### config.mk
export PLATFORM = asap7
export DESIGN_NAME = pipeline_stall_ctrl_flat
export DESIGN_NICKNAME = d
export VERILOG_FILES = /design/src/rtl/pipeline_stall_ctrl_pkg.sv /design/src/rtl/pipeline_stall_ctrl_if.sv /design/src/rtl/pipeline_stall_ctrl_load_use_detect.sv /design/src/rtl/pipeline_stall_ctrl.sv /design/src/flat_wrapper.sv
export SDC_FILE = /design/constraint.sdc
export NUM_CORES = 1
export LEC_CHECK = 0
export ABC_AREA = 0
export BUFFER_PORTS_ARGS = -buffer_cell BUFx2_ASAP7_75t_R
export CAP_MARGIN = 15
export CORE_UTILIZATION = 28
export CORNER = WC
export DETAILED_ROUTE_END_ITERATION = 7
export GPL_TIMING_DRIVEN = 0
export PLACE_DENSITY = 0.55
export SLEW_MARGIN = 0
export SYNTH_ARGS = -nofsm -noshare
export SYNTH_HDL_FRONTEND = slang
export SYNTH_SLANG_ARGS = --single-unit
### constraint.sdc
# times in ps, capacitances in fF
create_clock -name clk -period 640 [get_ports clk]
set_input_delay 64 -clock clk [delete_from_list [all_inputs] [get_ports clk]]
set_output_delay 64 -clock clk [all_outputs]
set_load 0.5 [all_outputs]
### src/rtl/pipeline_stall_ctrl_pkg.sv
// Shared definitions for the pipeline stall/flush sequencer: FSM encodings,
// the x0 register index, the stage-register bubble encoding and control helpers.
package pipeline_stall_ctrl_pkg;

    typedef enum logic [1:0] {
        ST_RUN      = 2'd0,
        ST_MEM_WAIT = 2'd1,
        ST_HALT     = 2'd2
    } ctrl_state_e;

    localparam logic [4:0]  REG_X0     = 5'd0;
    localparam logic [31:0] NOP_INSTR  = 32'h0000_0013;  // addi x0, x0, 0
    localparam int          WAIT_CNT_W = 8;

    typedef struct packed {
        logic pc_we;
        logic if_id_we;
        logic id_ex_we;
        logic ex_mem_we;
        logic if_id_flush;
        logic id_ex_flush;
    } stage_ctrl_t;

    function automatic stage_ctrl_t ctrl_advance();
        return '{pc_we: 1'b1, if_id_we: 1'b1, id_ex_we: 1'b1, ex_mem_we: 1'b1,
                 if_id_flush: 1'b0, id_ex_flush: 1'b0};
    endfunction

    function automatic stage_ctrl_t ctrl_freeze();
        return '{pc_we: 1'b0, if_id_we: 1'b0, id_ex_we: 1'b0, ex_mem_we: 1'b0,
                 if_id_flush: 1'b0, id_ex_flush: 1'b0};
    endfunction

endpackage

### src/rtl/pipeline_stall_ctrl_if.sv
// Hazard inputs and stage control outputs of the stall sequencer.
// Performance counter signals exist only when PIPE_PERF_CNT_EN is defined.
interface pipeline_stall_ctrl_if #(
    parameter int CNT_W = 32
);
    logic             ID_EXmemRead;
    logic [4:0]       ID_EXrd;
    logic [4:0]       IF_IDrs1;
    logic [4:0]       IF_IDrs2;
    logic             branch_taken;
    logic             mem_req;
    logic             mem_ready;
    logic             PCwrite;
    logic             IF_IDwrite;
    logic             ID_EXwrite;
    logic             EX_MEMwrite;
    logic             IF_IDflush;
    logic             ID_EXflush;
    logic             mem_timeout;
    logic [1:0]       ctrl_state;
`ifdef PIPE_PERF_CNT_EN
    logic [CNT_W-1:0] stall_cycles;
    logic [CNT_W-1:0] flush_events;
`endif

    // Pipeline side: supplies hazard sources, consumes enables and flushes.
    modport master (
        output ID_EXmemRead, ID_EXrd, IF_IDrs1, IF_IDrs2, branch_taken, mem_req, mem_ready,
        input  PCwrite, IF_IDwrite, ID_EXwrite, EX_MEMwrite, IF_IDflush, ID_EXflush,
        input  mem_timeout, ctrl_state
`ifdef PIPE_PERF_CNT_EN
        , input stall_cycles, flush_events
`endif
    );

    modport slave (
        input  ID_EXmemRead, ID_EXrd, IF_IDrs1, IF_IDrs2, branch_taken, mem_req, mem_ready,
        output PCwrite, IF_IDwrite, ID_EXwrite, EX_MEMwrite, IF_IDflush, ID_EXflush,
        output mem_timeout, ctrl_state
`ifdef PIPE_PERF_CNT_EN
        , output stall_cycles, flush_events
`endif
    );
endinterface

### src/rtl/pipeline_stall_ctrl_load_use_detect.sv
// Load-use comparator: the load in EX writes a register the ID instruction reads.
module load_use_detect
    import pipeline_stall_ctrl_pkg::*;
(
    input  logic       mem_read_i,
    input  logic [4:0] rd_i,
    input  logic [4:0] rs1_i,
    input  logic [4:0] rs2_i,
    output logic       lu_hazard_o
);
    assign lu_hazard_o = mem_read_i && (rd_i != REG_X0) && ((rd_i == rs1_i) || (rd_i == rs2_i));
endmodule

### src/rtl/pipeline_stall_ctrl.sv
// Stall/flush sequencer for the 5-stage RV32 pipeline (RUN / MEM_WAIT / HALT).
// Define PIPE_PERF_CNT_EN to add saturating stall_cycles / flush_events counters.
module pipeline_stall_ctrl
    import pipeline_stall_ctrl_pkg::*;
#(
    parameter int MEM_TIMEOUT = 15,
    parameter int CNT_W       = 32
) (
    input  logic                 clk,
    input  logic                 reset,
    pipeline_stall_ctrl_if.slave ctrl
);
    localparam logic [WAIT_CNT_W-1:0] TIMEOUT_CNT = WAIT_CNT_W'(MEM_TIMEOUT);

    if (MEM_TIMEOUT < 1 || MEM_TIMEOUT > 255) begin : g_bad_timeout
        $error("MEM_TIMEOUT must be in 1..255");
    end

    ctrl_state_e           state_q, state_d;
    logic [WAIT_CNT_W-1:0] wait_cnt_q, wait_cnt_d;
    logic                  timeout_q, timeout_d;
    logic                  lu_hazard;
    logic                  mem_stall;
    logic                  halted;
    stage_ctrl_t           sc;

    load_use_detect u_lu (
        .mem_read_i  (ctrl.ID_EXmemRead),
        .rd_i        (ctrl.ID_EXrd),
        .rs1_i       (ctrl.IF_IDrs1),
        .rs2_i       (ctrl.IF_IDrs2),
        .lu_hazard_o (lu_hazard)
    );

    // A zero-wait access (req with ready) is not a stall.
    assign mem_stall = ctrl.mem_req && !ctrl.mem_ready;

    always_ff @(posedge clk) begin
        if (reset) begin
            state_q    <= ST_RUN;
            wait_cnt_q <= '0;
            timeout_q  <= 1'b0;
        end else begin
            state_q    <= state_d;
            wait_cnt_q <= wait_cnt_d;
            timeout_q  <= timeout_d;
        end
    end

    always_comb begin
        state_d    = state_q;
        wait_cnt_d = wait_cnt_q;
        timeout_d  = timeout_q;
        case (state_q)
            ST_RUN: begin
                if (mem_stall) begin
                    state_d    = ST_MEM_WAIT;
                    wait_cnt_d = WAIT_CNT_W'(1);
                end
            end
            ST_MEM_WAIT: begin
                if (ctrl.mem_ready) begin
                    state_d    = ST_RUN;
                    wait_cnt_d = '0;
                end else if (wait_cnt_q == TIMEOUT_CNT) begin
                    state_d   = ST_HALT;
                    timeout_d = 1'b1;
                end else begin
                    wait_cnt_d = wait_cnt_q + WAIT_CNT_W'(1);
                end
            end
            default: state_d = ST_HALT;  // unused encoding 3 behaves as HALT
        endcase
    end

    always_comb begin
        sc     = ctrl_advance();
        halted = 1'b0;
        if (!reset) begin
            case (state_q)
                ST_RUN: begin
                    if (mem_stall) begin
                        sc = ctrl_freeze();
                    end else if (ctrl.branch_taken) begin
                        sc.if_id_flush = 1'b1;
                        sc.id_ex_flush = 1'b1;
                    end else if (lu_hazard) begin
                        sc.pc_we       = 1'b0;
                        sc.if_id_we    = 1'b0;
                        sc.id_ex_flush = 1'b1;
                    end
                end
                ST_MEM_WAIT: begin
                    if (!ctrl.mem_ready) sc = ctrl_freeze();
                end
                default: begin
                    sc     = ctrl_freeze();
                    halted = 1'b1;
                end
            endcase
        end
    end

    assign ctrl.PCwrite     = sc.pc_we;
    assign ctrl.IF_IDwrite  = sc.if_id_we;
    assign ctrl.ID_EXwrite  = sc.id_ex_we;
    assign ctrl.EX_MEMwrite = sc.ex_mem_we;
    assign ctrl.IF_IDflush  = sc.if_id_flush;
    assign ctrl.ID_EXflush  = sc.id_ex_flush;
    assign ctrl.mem_timeout = timeout_q || halted;
    assign ctrl.ctrl_state  = state_q;

`ifdef PIPE_PERF_CNT_EN
    logic [CNT_W-1:0] stall_cnt_q, flush_cnt_q;

    function automatic logic [CNT_W-1:0] sat_inc(input logic [CNT_W-1:0] v);
        return (&v) ? v : v + CNT_W'(1);
    endfunction

    always_ff @(posedge clk) begin
        if (reset) begin
            stall_cnt_q <= '0;
            flush_cnt_q <= '0;
        end else begin
            if (!sc.pc_we && !halted)                   stall_cnt_q <= sat_inc(stall_cnt_q);
            if ((state_q == ST_RUN) && sc.if_id_flush)  flush_cnt_q <= sat_inc(flush_cnt_q);
        end
    end

    assign ctrl.stall_cycles = stall_cnt_q;
    assign ctrl.flush_events = flush_cnt_q;
`endif

endmodule

### src/flat_wrapper.sv
// flat-port wrapper written by rule: the top's interface ports become plain ports
module pipeline_stall_ctrl_flat import pipeline_stall_ctrl_pkg::*;
#(
    parameter int MEM_TIMEOUT = 15,
    parameter int CNT_W       = 32
)
  (clk, reset, ctrl_ID_EXmemRead, ctrl_ID_EXrd, ctrl_IF_IDrs1, ctrl_IF_IDrs2, ctrl_branch_taken, ctrl_mem_req, ctrl_mem_ready, ctrl_PCwrite, ctrl_IF_IDwrite, ctrl_ID_EXwrite, ctrl_EX_MEMwrite, ctrl_IF_IDflush, ctrl_ID_EXflush, ctrl_mem_timeout, ctrl_ctrl_state);
  pipeline_stall_ctrl_if #(.CNT_W(CNT_W)) ctrl_i ();
  input  logic clk;
  input  logic reset;
  input wire logic [$bits(ctrl_i.ID_EXmemRead)-1:0] ctrl_ID_EXmemRead;
  input wire logic [$bits(ctrl_i.ID_EXrd)-1:0] ctrl_ID_EXrd;
  input wire logic [$bits(ctrl_i.IF_IDrs1)-1:0] ctrl_IF_IDrs1;
  input wire logic [$bits(ctrl_i.IF_IDrs2)-1:0] ctrl_IF_IDrs2;
  input wire logic [$bits(ctrl_i.branch_taken)-1:0] ctrl_branch_taken;
  input wire logic [$bits(ctrl_i.mem_req)-1:0] ctrl_mem_req;
  input wire logic [$bits(ctrl_i.mem_ready)-1:0] ctrl_mem_ready;
  output wire logic [$bits(ctrl_i.PCwrite)-1:0] ctrl_PCwrite;
  output wire logic [$bits(ctrl_i.IF_IDwrite)-1:0] ctrl_IF_IDwrite;
  output wire logic [$bits(ctrl_i.ID_EXwrite)-1:0] ctrl_ID_EXwrite;
  output wire logic [$bits(ctrl_i.EX_MEMwrite)-1:0] ctrl_EX_MEMwrite;
  output wire logic [$bits(ctrl_i.IF_IDflush)-1:0] ctrl_IF_IDflush;
  output wire logic [$bits(ctrl_i.ID_EXflush)-1:0] ctrl_ID_EXflush;
  output wire logic [$bits(ctrl_i.mem_timeout)-1:0] ctrl_mem_timeout;
  output wire logic [$bits(ctrl_i.ctrl_state)-1:0] ctrl_ctrl_state;
  assign ctrl_i.ID_EXmemRead = ctrl_ID_EXmemRead;
  assign ctrl_i.ID_EXrd = ctrl_ID_EXrd;
  assign ctrl_i.IF_IDrs1 = ctrl_IF_IDrs1;
  assign ctrl_i.IF_IDrs2 = ctrl_IF_IDrs2;
  assign ctrl_i.branch_taken = ctrl_branch_taken;
  assign ctrl_i.mem_req = ctrl_mem_req;
  assign ctrl_i.mem_ready = ctrl_mem_ready;
  assign ctrl_PCwrite = ctrl_i.PCwrite;
  assign ctrl_IF_IDwrite = ctrl_i.IF_IDwrite;
  assign ctrl_ID_EXwrite = ctrl_i.ID_EXwrite;
  assign ctrl_EX_MEMwrite = ctrl_i.EX_MEMwrite;
  assign ctrl_IF_IDflush = ctrl_i.IF_IDflush;
  assign ctrl_ID_EXflush = ctrl_i.ID_EXflush;
  assign ctrl_mem_timeout = ctrl_i.mem_timeout;
  assign ctrl_ctrl_state = ctrl_i.ctrl_state;
  pipeline_stall_ctrl #(.MEM_TIMEOUT(MEM_TIMEOUT), .CNT_W(CNT_W)) u_core (.clk(clk), .reset(reset), .ctrl(ctrl_i));
endmodule
# [Yosys cells after proc, flatten, opt, wreduce, memory -nomap -nowiden]
# Index checks and enable logic that the tools add are counted.
[classes] add_sub_neg=1 eq_ne=7 muxes=21 bitwise_logic=1 reduce_logical=13
[op_table] operator="two-way mux 8 bit" n=3
[op_table] operator="two-way mux 2 bit" n=8
[op_table] operator="case mux 8 bit (2 select lines)" n=1
[op_table] operator="two-way mux 6 bit" n=2
[op_table] operator="case mux 6 bit (2 select lines)" n=1
[op_table] operator="== test 5 bit" n=2
[op_table] operator="adder 8 x 1 -> 8 bit, second input constant" n=1
[op_table] operator="== test 8 x 4 -> 1 bit, second input constant" n=1
[op_table] operator="AND reduction 3 bit" n=2
[op_table] operator="two-way mux 1 bit" n=5
[op_table] operator="nonzero test 5 bit" n=1
[op_table] operator="case mux 2 bit (2 select lines)" n=1
[op_table] operator="logical AND 1 bit" n=3
[op_table] operator="!= test 3 x 2 -> 1 bit, second input constant" n=1
[op_table] operator="!= test 3 bit, second input constant" n=1
[op_table] operator="== test 2 x 1 -> 1 bit, second input constant" n=1
[op_table] operator="zero test 2 bit" n=1
[op_table] operator="logical OR 1 bit" n=2
[op_table] operator="!= test 2 x 1 -> 1 bit, second input constant" n=1
[op_table] operator="AND reduction 2 bit" n=1
[op_table] operator="nonzero test 2 bit" n=1
[op_table] operator="OR reduction 2 bit" n=1
[op_table] operator="zero test 1 bit" n=1
[op_table] operator="NOT 1 bit" n=1
[word_totals] register_bits=11 in_bits=21 output_inout_bits=9 wordCells=46

# [Depth between registers and ports, before layout]
# Gate-level depths: netlist of the first run.
[depth] depth_word=8 ltp_mapped=7

# [By module]
# Synthesis of the first run repeated with hierarchy kept, for this count alone.
[hier_totals] cells_unflattened=90 area_unflattened_um2=11.358
[by_module_without_submodules] module="pipeline_stall_ctrl" instances=1 cells_each=75 area_each_um2=9.083 seq_area_each_um2=3.208
[by_module_without_submodules] module="load_use_detect" instances=1 cells_each=15 area_each_um2=2.274 seq_area_each_um2=0.000

# [Worst setup path before layout of the first run]
# Ideal clock, no wire load.
[synth_path] path_kind="reg-to-reg" start="register u_core.wait_cnt_q[1]" end="register u_core.wait_cnt_q[7]" setup_time_ps=27.5 arrival_time_ps=381.1 required_time_ps=612.5 slack_ps=231.4 path_stages_with_launch=6 path_cell_list="DFFHQNx1 OR4x1 OR2x2 OR5x1 XOR2x2 AND2x4"
[synth_via] elab_chain_len=4 word_cells_on_any_way=7 classes_between="1 x add/sub; 2 x eq/ne; 3 x mux; 1 x reduce/logical"
[synth_rtl] element="from (decl)" line="pipeline_stall_ctrl.sv:20" text="logic [WAIT_CNT_W-1:0] wait_cnt_q, wait_cnt_d;"
[synth_rtl] element="from (signal assigned)" line="pipeline_stall_ctrl.sv:45" text="wait_cnt_q <= wait_cnt_d;"
[synth_rtl] element="adder 8 x 1 -> 8 bit" line="pipeline_stall_ctrl.sv:69" text="wait_cnt_d = wait_cnt_q + WAIT_CNT_W'(1);"
[synth_rtl] element="two-way mux 8 bit" line="pipeline_stall_ctrl.sv:65" text="end else if (wait_cnt_q == TIMEOUT_CNT) begin"
[synth_rtl] element="two-way mux 8 bit" line="pipeline_stall_ctrl.sv:62" text="if (ctrl.mem_ready) begin"
[synth_rtl] element="case mux 8 bit (2 select lines)" line="pipeline_stall_ctrl.sv:54" text="case (state_q)"
# Several ways; a longest one is shown, not always the timed one. The select of a mux whose other input is x is not followed.
# A chain may end at the register's enable or synchronous reset.

# [Worst setup path in the final report of the first run]
[layout_path] start="register u_core.state_q[0], in the netlist u_core.ctrl.ctrl_state[0]" end="output port ctrl_PCwrite"
[layout_via] elab_chain_len=3 word_cells_on_any_way=4 classes_between="1 x eq/ne; 2 x mux; 1 x reduce/logical"
[layout_rtl] element="from (decl)" line="pipeline_stall_ctrl.sv:19" text="ctrl_state_e state_q, state_d;"
[layout_rtl] element="from (signal assigned)" line="pipeline_stall_ctrl.sv:44" text="state_q <= state_d;"
[layout_rtl] element="== test 2 x 1 -> 1 bit / zero test 2 bit (equally long branches)" line="pipeline_stall_ctrl.sv:80" text="case (state_q)"
[layout_rtl] element="case mux 6 bit (2 select lines) (*)" line="pipeline_stall_ctrl.sv:80"
[layout_rtl] element="two-way mux 6 bit (*)" line="pipeline_stall_ctrl.sv:79" text="if (!reset) begin"
[layout_rtl] element="to (decl)" line="flat_wrapper.sv:18" text="output wire logic [$bits(ctrl_i.PCwrite)-1:0] ctrl_PCwrite;"
# Mark *: on every way between the ends. The rest lies on a longest branch, timed or not.

==> results.json, run 1 <==
{
  "crit_type": "flop to primary output",
  "vdd_ir_drop_max_mv": 0.418,
  "start_util": 0.287,
  "synth_top_area_frac": 0.262,
  "worst_slew_pin_slew_ps": 103,
  "rr_startpoint": "u_core.wait_cnt_q[1]",
  "setup_violations": 0,
  "syn-num-nets": 115,
  "period_minus_slack_ps": 495,
  "finalHoldViolations": 0,
  "vias_per_cell": 5.31,
  "p_leak_nw": 187,
  "final.setup.worst_slack_ps": 145,
  "cts_root_buffer": "BUFx2",
  "io_buffers": 28,
  "syn_inst": 94,
  "via_count": 924,
  "nets": 148,
  "fp-row-count": 24,
  "status": "complete, no violations",
  "final-max-slew-violation-count": 0,
  "grt_max_degree": 11,
  "critPathLaunchType": "flop",
  "synth_cell_types": 27,
  "drc": 0,
  "drt_iter0_markers": 4,
  "clk_pin_slew_ps": 35,
  "synth_seq_area_share": 0.262,
  "grtUsageTotal": 0.0420,
  "clkLatencyLatePin_ps": 60,
  "cts_setup_buffers": 0,
  "num-fill-cells": 221,
  "ys_ff_latch": 11,
  "h-tree-depth": 1,
  "min-delay-start": "reset",
  "rsz0062_at_grt": "false",
  "post-place-ws_ps": 207,
  "cts-buffers-inserted": 3,
  "ys.flop_type": "DFFHQNx1",
  "routed_wl_microns": 239,
  "hp-class": "input port to flop",
  "gp_congestion": 0.486,
  "grt_pass1_wl_microns": 409,
  "hold_buffers": 0,
  "worstSetupEndpointType": "primary output",
  "relSlewSlack": 0.677,
  "area_growth_pct": 30.4,
  "ff2ff_path_depth": 5,
  "cts_resized": 0,
  "async_flop_share": 0,
  "synth.area.top_cells": "DFFHQNx1 (26%), XOR2x2 (14%), AOI211x1 (7.1%)",
  "finalCritPeriodShare": 0.773,
  "die_w_microns": 8.62,
  "max_freq_mhz": 2020,
  "drv_cap": 0,
  "multiInputGateArea_sq_um": 7.99,
  "drive_gt1_frac": 0.532,
  "io_pins": 30,
  "crit_required_ps": 576,
  "synthTopCellsByCount": "DFFHQNx1 (11), XOR2x2 (11), NAND2x1 (8), AND3x1 (7), INVx1 (6)",
  "syn_area_per_cell_sq_um": 0.130,
  "final_antenna_net_count": 0,
  "ff_latch_area_sq_um": 3.21,
  "whs_path_depth": 2,
  "core_area_sq_um": 42.7,
  "first_pass_iters": 2,
  "tritoncts": "done",
  "worstPathArrival_ps": 431,
  "cts_sinks": 11,
  "startpoint": "u_core.ctrl.ctrl_state[0]",
  "fp.dieH_microns": 8.62,
  "overflow": 0,
  "finalSetupTns_ps": 0,
  "cts_buffer_depth": 2,
  "dp_hpwl_microns": 200,
  "diodes": 0,
  "synthDominantAreaCellType": "DFFHQNx1",
  "clock_skew_ps": 4.37,
  "power_density_nw_per_um2": 2320,
  "dieArea_sq_um": 74.3,
  "syn_area_sq_um": 12.3,
  "synth-warning-count": 1,
  "first_global_vias": 928,
  "cp_max_fo": 8,
  "wl_per_cell_microns": 1.37
}
critical path: stages (launching register included):
cell and delay, ps:
DFFHQNx1 99, OA21x2 38, BUFx2 43, AND2x2 44
OR3x1 55, OA21x2 34, BUFx2 29, BUFx2 27
power by group:
group	total [mW]	switching [mW]	internal, mW
logic	0.0100	0.00412	0.00572
registers	0.0166	0.000266	0.0163
clock network	0.0105	0.00558	0.00492
total	0.0371	0.00997	0.0269
sequential cells by signal, indices dropped and copies added (netlist names):
name / count
u_core.ctrl.ctrl_state: 2
u_core.wait_cnt_q: 8
u_core.timeout_q: 1
per-layer routing:
| layer | vias up | wire length (microns) | global-route usage |
|---|---|---|---|
| M4 | 25 | 15 | 0.0163 |
| M1 | 390 | - | - |
| M2 | 467 | 86 | 0.0792 |
| M7 | - | 0 | 0 |
| M3 | 42 | 112 | 0.0831 |
| M5 | 0 | 25 | 0.0274 |
| M6 | 0 | 0 | 0 |
through the flow:
| stage | instances | total power [mW] | utilization | hold WS, ps | instance area [sq um] |
|---|---|---|---|---|---|
| floorplan | 94 | 0.0240 | - | 78.6 | 12.3 |
| global placement | 170 | 0.0272 | 0.368 | 82.7 | 15.7 |
| detailed placement | 170 | 0.0273 | 0.368 | 83.6 | 15.7 |
| CTS | 174 | 0.0374 | 0.375 | 36.7 | 16.0 |
| global route | 174 | 0.0385 | 0.375 | 35.8 | 16.0 |
| finish | 174 | 0.0371 | 0.375 | 36.6 | 16.0 |
cell usage in the layout (no fill, tap or decap):
| cell | count |
|---|---|
| AND2x2 | 3 |
| AND2x4 | 1 |
| AND3x1 | 7 |
| AND3x2 | 2 |
| AND4x1 | 2 |
| AO211x2 | 1 |
| AO21x1 | 3 |
| AOI211x1 | 5 |
| AOI21x1 | 1 |
| BUFx2 | 36 |
| BUFx3 | 1 |
| BUFx6f | 2 |
| DFFHQNx1 | 11 |
| INVx1 | 6 |
| INVx2 | 1 |
| INVx3 | 1 |
| NAND2x1 | 8 |
| NOR2x1 | 2 |
| NOR3x2 | 1 |
| OA211x2 | 1 |
| OA21x2 | 4 |
| OAI21x1 | 2 |
| OR2x2 | 2 |
| OR3x1 | 5 |
| OR4x1 | 3 |
| OR5x1 | 4 |
| XOR2x2 | 11 |
worst paths after layout:
path                            slack, ps                   end
worst max-delay path                  145          ctrl_PCwrite
worst min-delay path                   37      u_core.timeout_q
worst max register to register        217  u_core.wait_cnt_q[7]
worst min register to register         83      u_core.timeout_q
cell families (layout without fill, tap and decap cells):
logic type | Yosys count | in the layout | share of synthesized area
AO/OA/AOI/OAI | 17 | 17 | 0.183
AND/OR/NAND/NOR | 40 | 40 | 0.325
flip-flops | 11 | 11 | 0.262
buffers and inverters | 15 | 47 | 0.0868
XOR/XNOR | 11 | 11 | 0.144
layout make-up:
cell class,count,share of cell area
multi-input cells,68,0.500
flip-flops and latches,11,0.201
repair buffers,28,0.128
well taps,48,0.0875
plain buffers,7,0.0419
inverters,8,0.0246
clock buffers,4,0.0182
Power figures use the tool's default switching activity.
==> run 2, diff against run 1 <==
- PLACE_DENSITY: 0.55 -> 0.57
- clock period: 640 -> 445 ps (I/O delays scaled with it)
==> results.json, run 2 (same netlist as run 1, synthesis figures left out) <==
{
  "min-delay-start": "reset",
  "gp_congestion": 0.475,
  "overflow": 0,
  "cts_sinks": 11,
  "crit_required_ps": 487,
  "regMostFlops": "u_core.wait_cnt_q",
  "io_buffers": 28,
  "hp-class": "input port to flop",
  "drive_gt1_frac": 0.532,
  "first_pass_iters": 2,
  "relSlewSlack": 0.685,
  "layout.cells.most_common": "BUFx2",
  "dieArea_sq_um": 74.3,
  "worstSetupEndpointType": "flop",
  "setup_violations": 0,
  "power_density_nw_per_um2": 3310,
  "largest_reg_flops": 8,
  "routed_wl_microns": 226,
  "critPathLaunchType": "flop",
  "h-tree-depth": 1,
  "cts_buffer_depth": 2,
  "period_minus_slack_ps": 427,
  "cts_resized": 0,
  "drv_cap": 0,
  "m4_usage": 0.0103,
  "die_w_microns": 8.62,
  "m2_length_microns": 87,
  "final.setup.worst_slack_ps": 18.0,
  "clkLatencyLatePin_ps": 59,
  "fp.dieH_microns": 8.62,
  "rr_startpoint": "u_core.wait_cnt_q[1]",
  "grt_use_m2": 0.0831,
  "diodes": 0,
  "rsz0062_at_grt": "false",
  "grt_pass1_wl_microns": 404,
  "tritoncts": "done",
  "clock_skew_ps": 3.91,
  "timing.hold.ws_ps": 18.8,
  "power_mw": 0.0530,
  "start_util": 0.287,
  "layout.cells.non_filler": 174,
  "area_growth_pct": 30.4,
  "power_frac_seq": 0.450,
  "io_pins": 30,
  "whs_path_depth": 2,
  "switching_share": 0.265,
  "startpoint": "u_core.wait_cnt_q[1]",
  "nets": 148,
  "core_area_sq_um": 42.7,
  "grtUsageTotal": 0.0404,
  "finalHoldViolations": 0,
  "via_count": 921,
  "post-place-ws_ps": 21.6,
  "cts_root_buffer": "BUFx2",
  "worstPathArrival_ps": 469,
  "first_global_vias": 966,
  "finalCritPeriodShare": 0.960,
  "cp_max_fo": 4,
  "layout_common_cells": "BUFx2 (36), XOR2x2 (11), DFFHQNx1 (11)",
  "cts-buffers-inserted": 3,
  "final_antenna_net_count": 0,
  "ff2ff_path_depth": 5,
  "multiInputGateArea_sq_um": 7.99,
  "drt_iter0_markers": 18,
  "m3WireLength_microns": 102,
  "crit_type": "flop to flop",
  "vdd_ir_drop_max_mv": 0.620,
  "fp-row-count": 24,
  "num-fill-cells": 215,
  "wl_m4_microns": 11,
  "p_switching_mw": 0.0141,
  "drc": 0,
  "placed_cells": 170,
  "p_clk_frac": 0.280,
  "power.internal_mw": 0.0388,
  "status": "complete, no violations",
  "ff_latch_area_sq_um": 3.21,
  "grt_use_m3": 0.0768,
  "max_freq_mhz": 2340,
  "clk_pin_slew_ps": 33,
  "dp_hpwl_microns": 189,
  "worst_slew_pin_slew_ps": 101,
  "vias_per_cell": 5.29,
  "grt_max_degree": 11,
  "wl_per_cell_microns": 1.30,
  "final-max-slew-violation-count": 0,
  "combPwrFrac": 0.269,
  "grt_busiest_layer": "M2",
  "finalSetupTns_ps": 0,
  "p_leak_nw": 187
}
==> run 2: cell counts in the layout (fill, tap and decap cells not counted) <==
No cell type changed its count.
==> run 2: worst paths after layout <==
check                         endpoint  slack [ps]
setup / recovery  u_core.wait_cnt_q[7]          18
setup reg to reg  u_core.wait_cnt_q[7]          18
hold reg to reg       u_core.timeout_q          83
hold / removal        u_core.timeout_q          19
==> run 2: per-stage QoR <==
| step | instance area, sq um | utilization |
|---|---|---|
| finish | 16.0 | 0.375 |
| CTS | 16.0 | 0.375 |
| detailed placement | 15.7 | 0.368 |
| global placement | 15.7 | 0.368 |
| floorplan | 12.3 | - |
| global route | 16.0 | 0.375 |
==> run 2: metal layers <==
metal | vias to the layer above | part of all wire
M7 | - | 0
M6 | 0 | 0
M5 | 0 | 0.11
M4 | 24 | 0.049
M3 | 43 | 0.45
M2 | 464 | 0.38
M1 | 390 | -
==> run 2: power by group through the flow <==
stage / sequential (mW) / combinational, mW / clock, mW
2_1_floorplan: 0.0247 / 0.00969 / 0
3_3_place_gp: 0.0247 / 0.0143 / 0
3_5_place_dp: 0.0247 / 0.0143 / 0
4_1_cts: 0.0239 / 0.0144 / 0.0150
5_1_grt: 0.0238 / 0.0152 / 0.0159
6_report: 0.0239 / 0.0143 / 0.0149
==> run 2: layout make-up <==
| cell class | count | share of cell area |
|---|---|---|
| sequential | 11 | 0.201 |
| tap | 48 | 0.0875 |
| inverter | 8 | 0.0246 |
| buffer | 6 | 0.0374 |
| multi-input combinational | 68 | 0.500 |
| clock buffer | 4 | 0.0182 |
| timing repair buffer | 29 | 0.132 |
==> run 2: what timing repair did <==
item                       in CTS  in global routing
setup buffers                   1                  0
setup endpoints to repair       3                  0
hold buffers                    0                  0
==> run 2: worst max-delay path, stage by stage, from the launching register on <==
cell and delay, ps:
DFFHQNx1 118, OR4x1 79, OR2x2 46, OR5x1 83
XOR2x2 57, AND2x4 26
==> run 3, diff against run 2 <==
- CTS_BUF_LIST: unset -> BUFx4_ASAP7_75t_R BUFx8_ASAP7_75t_R
==> results.json, run 3 (same netlist as run 1, synthesis figures left out) <==
{
  "drt_iter0_markers": 20,
  "power_density_nw_per_um2": 3620,
  "grtUsageTotal": 0.0396,
  "final-max-slew-violation-count": 0,
  "io_pins": 30,
  "routed_wl_microns": 222,
  "worst_slew_pin_slew_ps": 99.1,
  "clk_pin_slew_ps": 23,
  "h-tree-depth": 1,
  "layout_common_cells": "BUFx2 (32), XOR2x2 (11), DFFHQNx1 (11)",
  "period_minus_slack_ps": 429,
  "start_util": 0.287,
  "cts_buffer_depth": 2,
  "relSlewSlack": 0.690,
  "ff2ff_setup_slack_ps": 23,
  "regMostFlops": "u_core.wait_cnt_q",
  "drc": 0,
  "cts_sinks": 11,
  "p_leak_nw": 190,
  "wl_per_cell_microns": 1.28,
  "num-fill-cells": 213,
  "hold_buffers": 0,
  "cts_root_buffer": "BUFx4",
  "fp-row-count": 24,
  "setup_violations": 0,
  "finalSetupTns_ps": 0,
  "io_buffers": 28,
  "grt_pass1_wl_microns": 399,
  "drv_cap": 0,
  "fp.dieH_microns": 8.62,
  "finalCritPeriodShare": 0.963,
  "finalHoldViolations": 0,
  "diodes": 0,
  "crit_required_ps": 401,
  "gp_congestion": 0.475,
  "via_count": 910,
  "vias_per_cell": 5.23,
  "clock_skew_ps": 2.47,
  "dieArea_sq_um": 74.3,
  "max_freq_mhz": 2330,
  "grt_max_degree": 11,
  "clkLatencyLatePin_ps": 68,
  "rr_startpoint": "u_core.wait_cnt_q[1]",
  "worstSetupEndpointType": "primary output",
  "die_w_microns": 8.62,
  "overflow": 0,
  "status": "complete, no violations",
  "first_global_vias": 943,
  "cp_max_fo": 4,
  "startpoint": "u_core.ctrl.ctrl_state[0]",
  "drive_gt1_frac": 0.532,
  "first_pass_iters": 2,
  "dp_hpwl_microns": 189,
  "min-delay-start": "reset",
  "crit_type": "flop to primary output",
  "hp-class": "input port to flop",
  "cts-buffers-inserted": 3,
  "layout.cells.most_common": "BUFx2",
  "critPathLaunchType": "flop",
  "worstPathArrival_ps": 384,
  "tritoncts": "done",
  "rsz0062_at_grt": "false",
  "power_mw": 0.0583,
  "vdd_ir_drop_max_mv": 1.02,
  "core_area_sq_um": 42.7,
  "area_growth_pct": 31.4,
  "final_antenna_net_count": 0,
  "nets": 148,
  "largest_reg_flops": 8
}
[run 3: cell count changes in the layout (fill, tap and decap cells not counted)]
cell	before	now
BUFx2	36	32
BUFx4	0	4
[run 3: stage by stage]
stage / utilization / cell area, sq um / cells / hold slack (ps) / setup slack (ps)
after global placement: 0.368 / 15.7 / 170 / 82.6 / 24.8
after global routing: 0.377 / 16.1 / 174 / 17.3 / 5.47
after CTS: 0.377 / 16.1 / 174 / 12.6 / 14.4
final: 0.377 / 16.1 / 174 / 13.6 / 16.5
after floorplan: - / 12.3 / 94 / 59.1 / 36.4
after detailed placement: 0.368 / 15.7 / 170 / 83.5 / 21.6
[run 3: critical path, stage by stage, from the launching register on]
cell      delay (ps)
DFFHQNx1          96
OA21x2            40
AND2x2            36
OR3x1             55
OA21x2            33
BUFx2             29
BUFx2             27
[run 3: layout make-up]
| class | instances | area [sq um] | area share |
|---|---|---|---|
| Tap cell | 48 | 1.40 | 0.0869 |
| Inverter | 8 | 0.394 | 0.0244 |
| Multi-Input combinational cell | 68 | 7.99 | 0.496 |
| Clock buffer | 4 | 0.408 | 0.0253 |
| Timing Repair Buffer | 29 | 2.11 | 0.131 |
| Buffer | 6 | 0.598 | 0.0371 |
| Sequential cell | 11 | 3.21 | 0.199 |
[run 3: worst paths after layout]
path | endpoint | cells after the start
hold reg to reg | u_core.timeout_q | 1
setup / recovery | ctrl_PCwrite | 6
hold / removal | u_core.timeout_q | 2
setup reg to reg | u_core.wait_cnt_q[7] | 5
[run 3: metal layers]
| metal | share of wire | vias to the layer above | track usage | routed length [microns] |
|---|---|---|---|---|
| M7 | 0 | - | 0 | 0 |
| M6 | 0 | 0 | 0 | 0 |
| M5 | 0.11 | 0 | 0.0268 | 25 |
| M4 | 0.045 | 22 | 0.00925 | 10 |
| M3 | 0.45 | 38 | 0.0747 | 99 |
| M2 | 0.39 | 460 | 0.0836 | 86 |
| M1 | - | 390 | - | - |
[run 3: what timing repair did]
action                                  CTS  global route
endpoints found under the setup margin    3             0
resized for setup                         0             0
endpoints found under the hold margin     0             0
setup buffers                             1             0
[run 3: power by group]
part	leakage [nW]	internal (mW)	switching, mW
Clock	6.60	0.0125	0.00752
Combinational	155	0.00823	0.00586
Sequential	28.2	0.0235	0.000386
Total	190	0.0443	0.0138
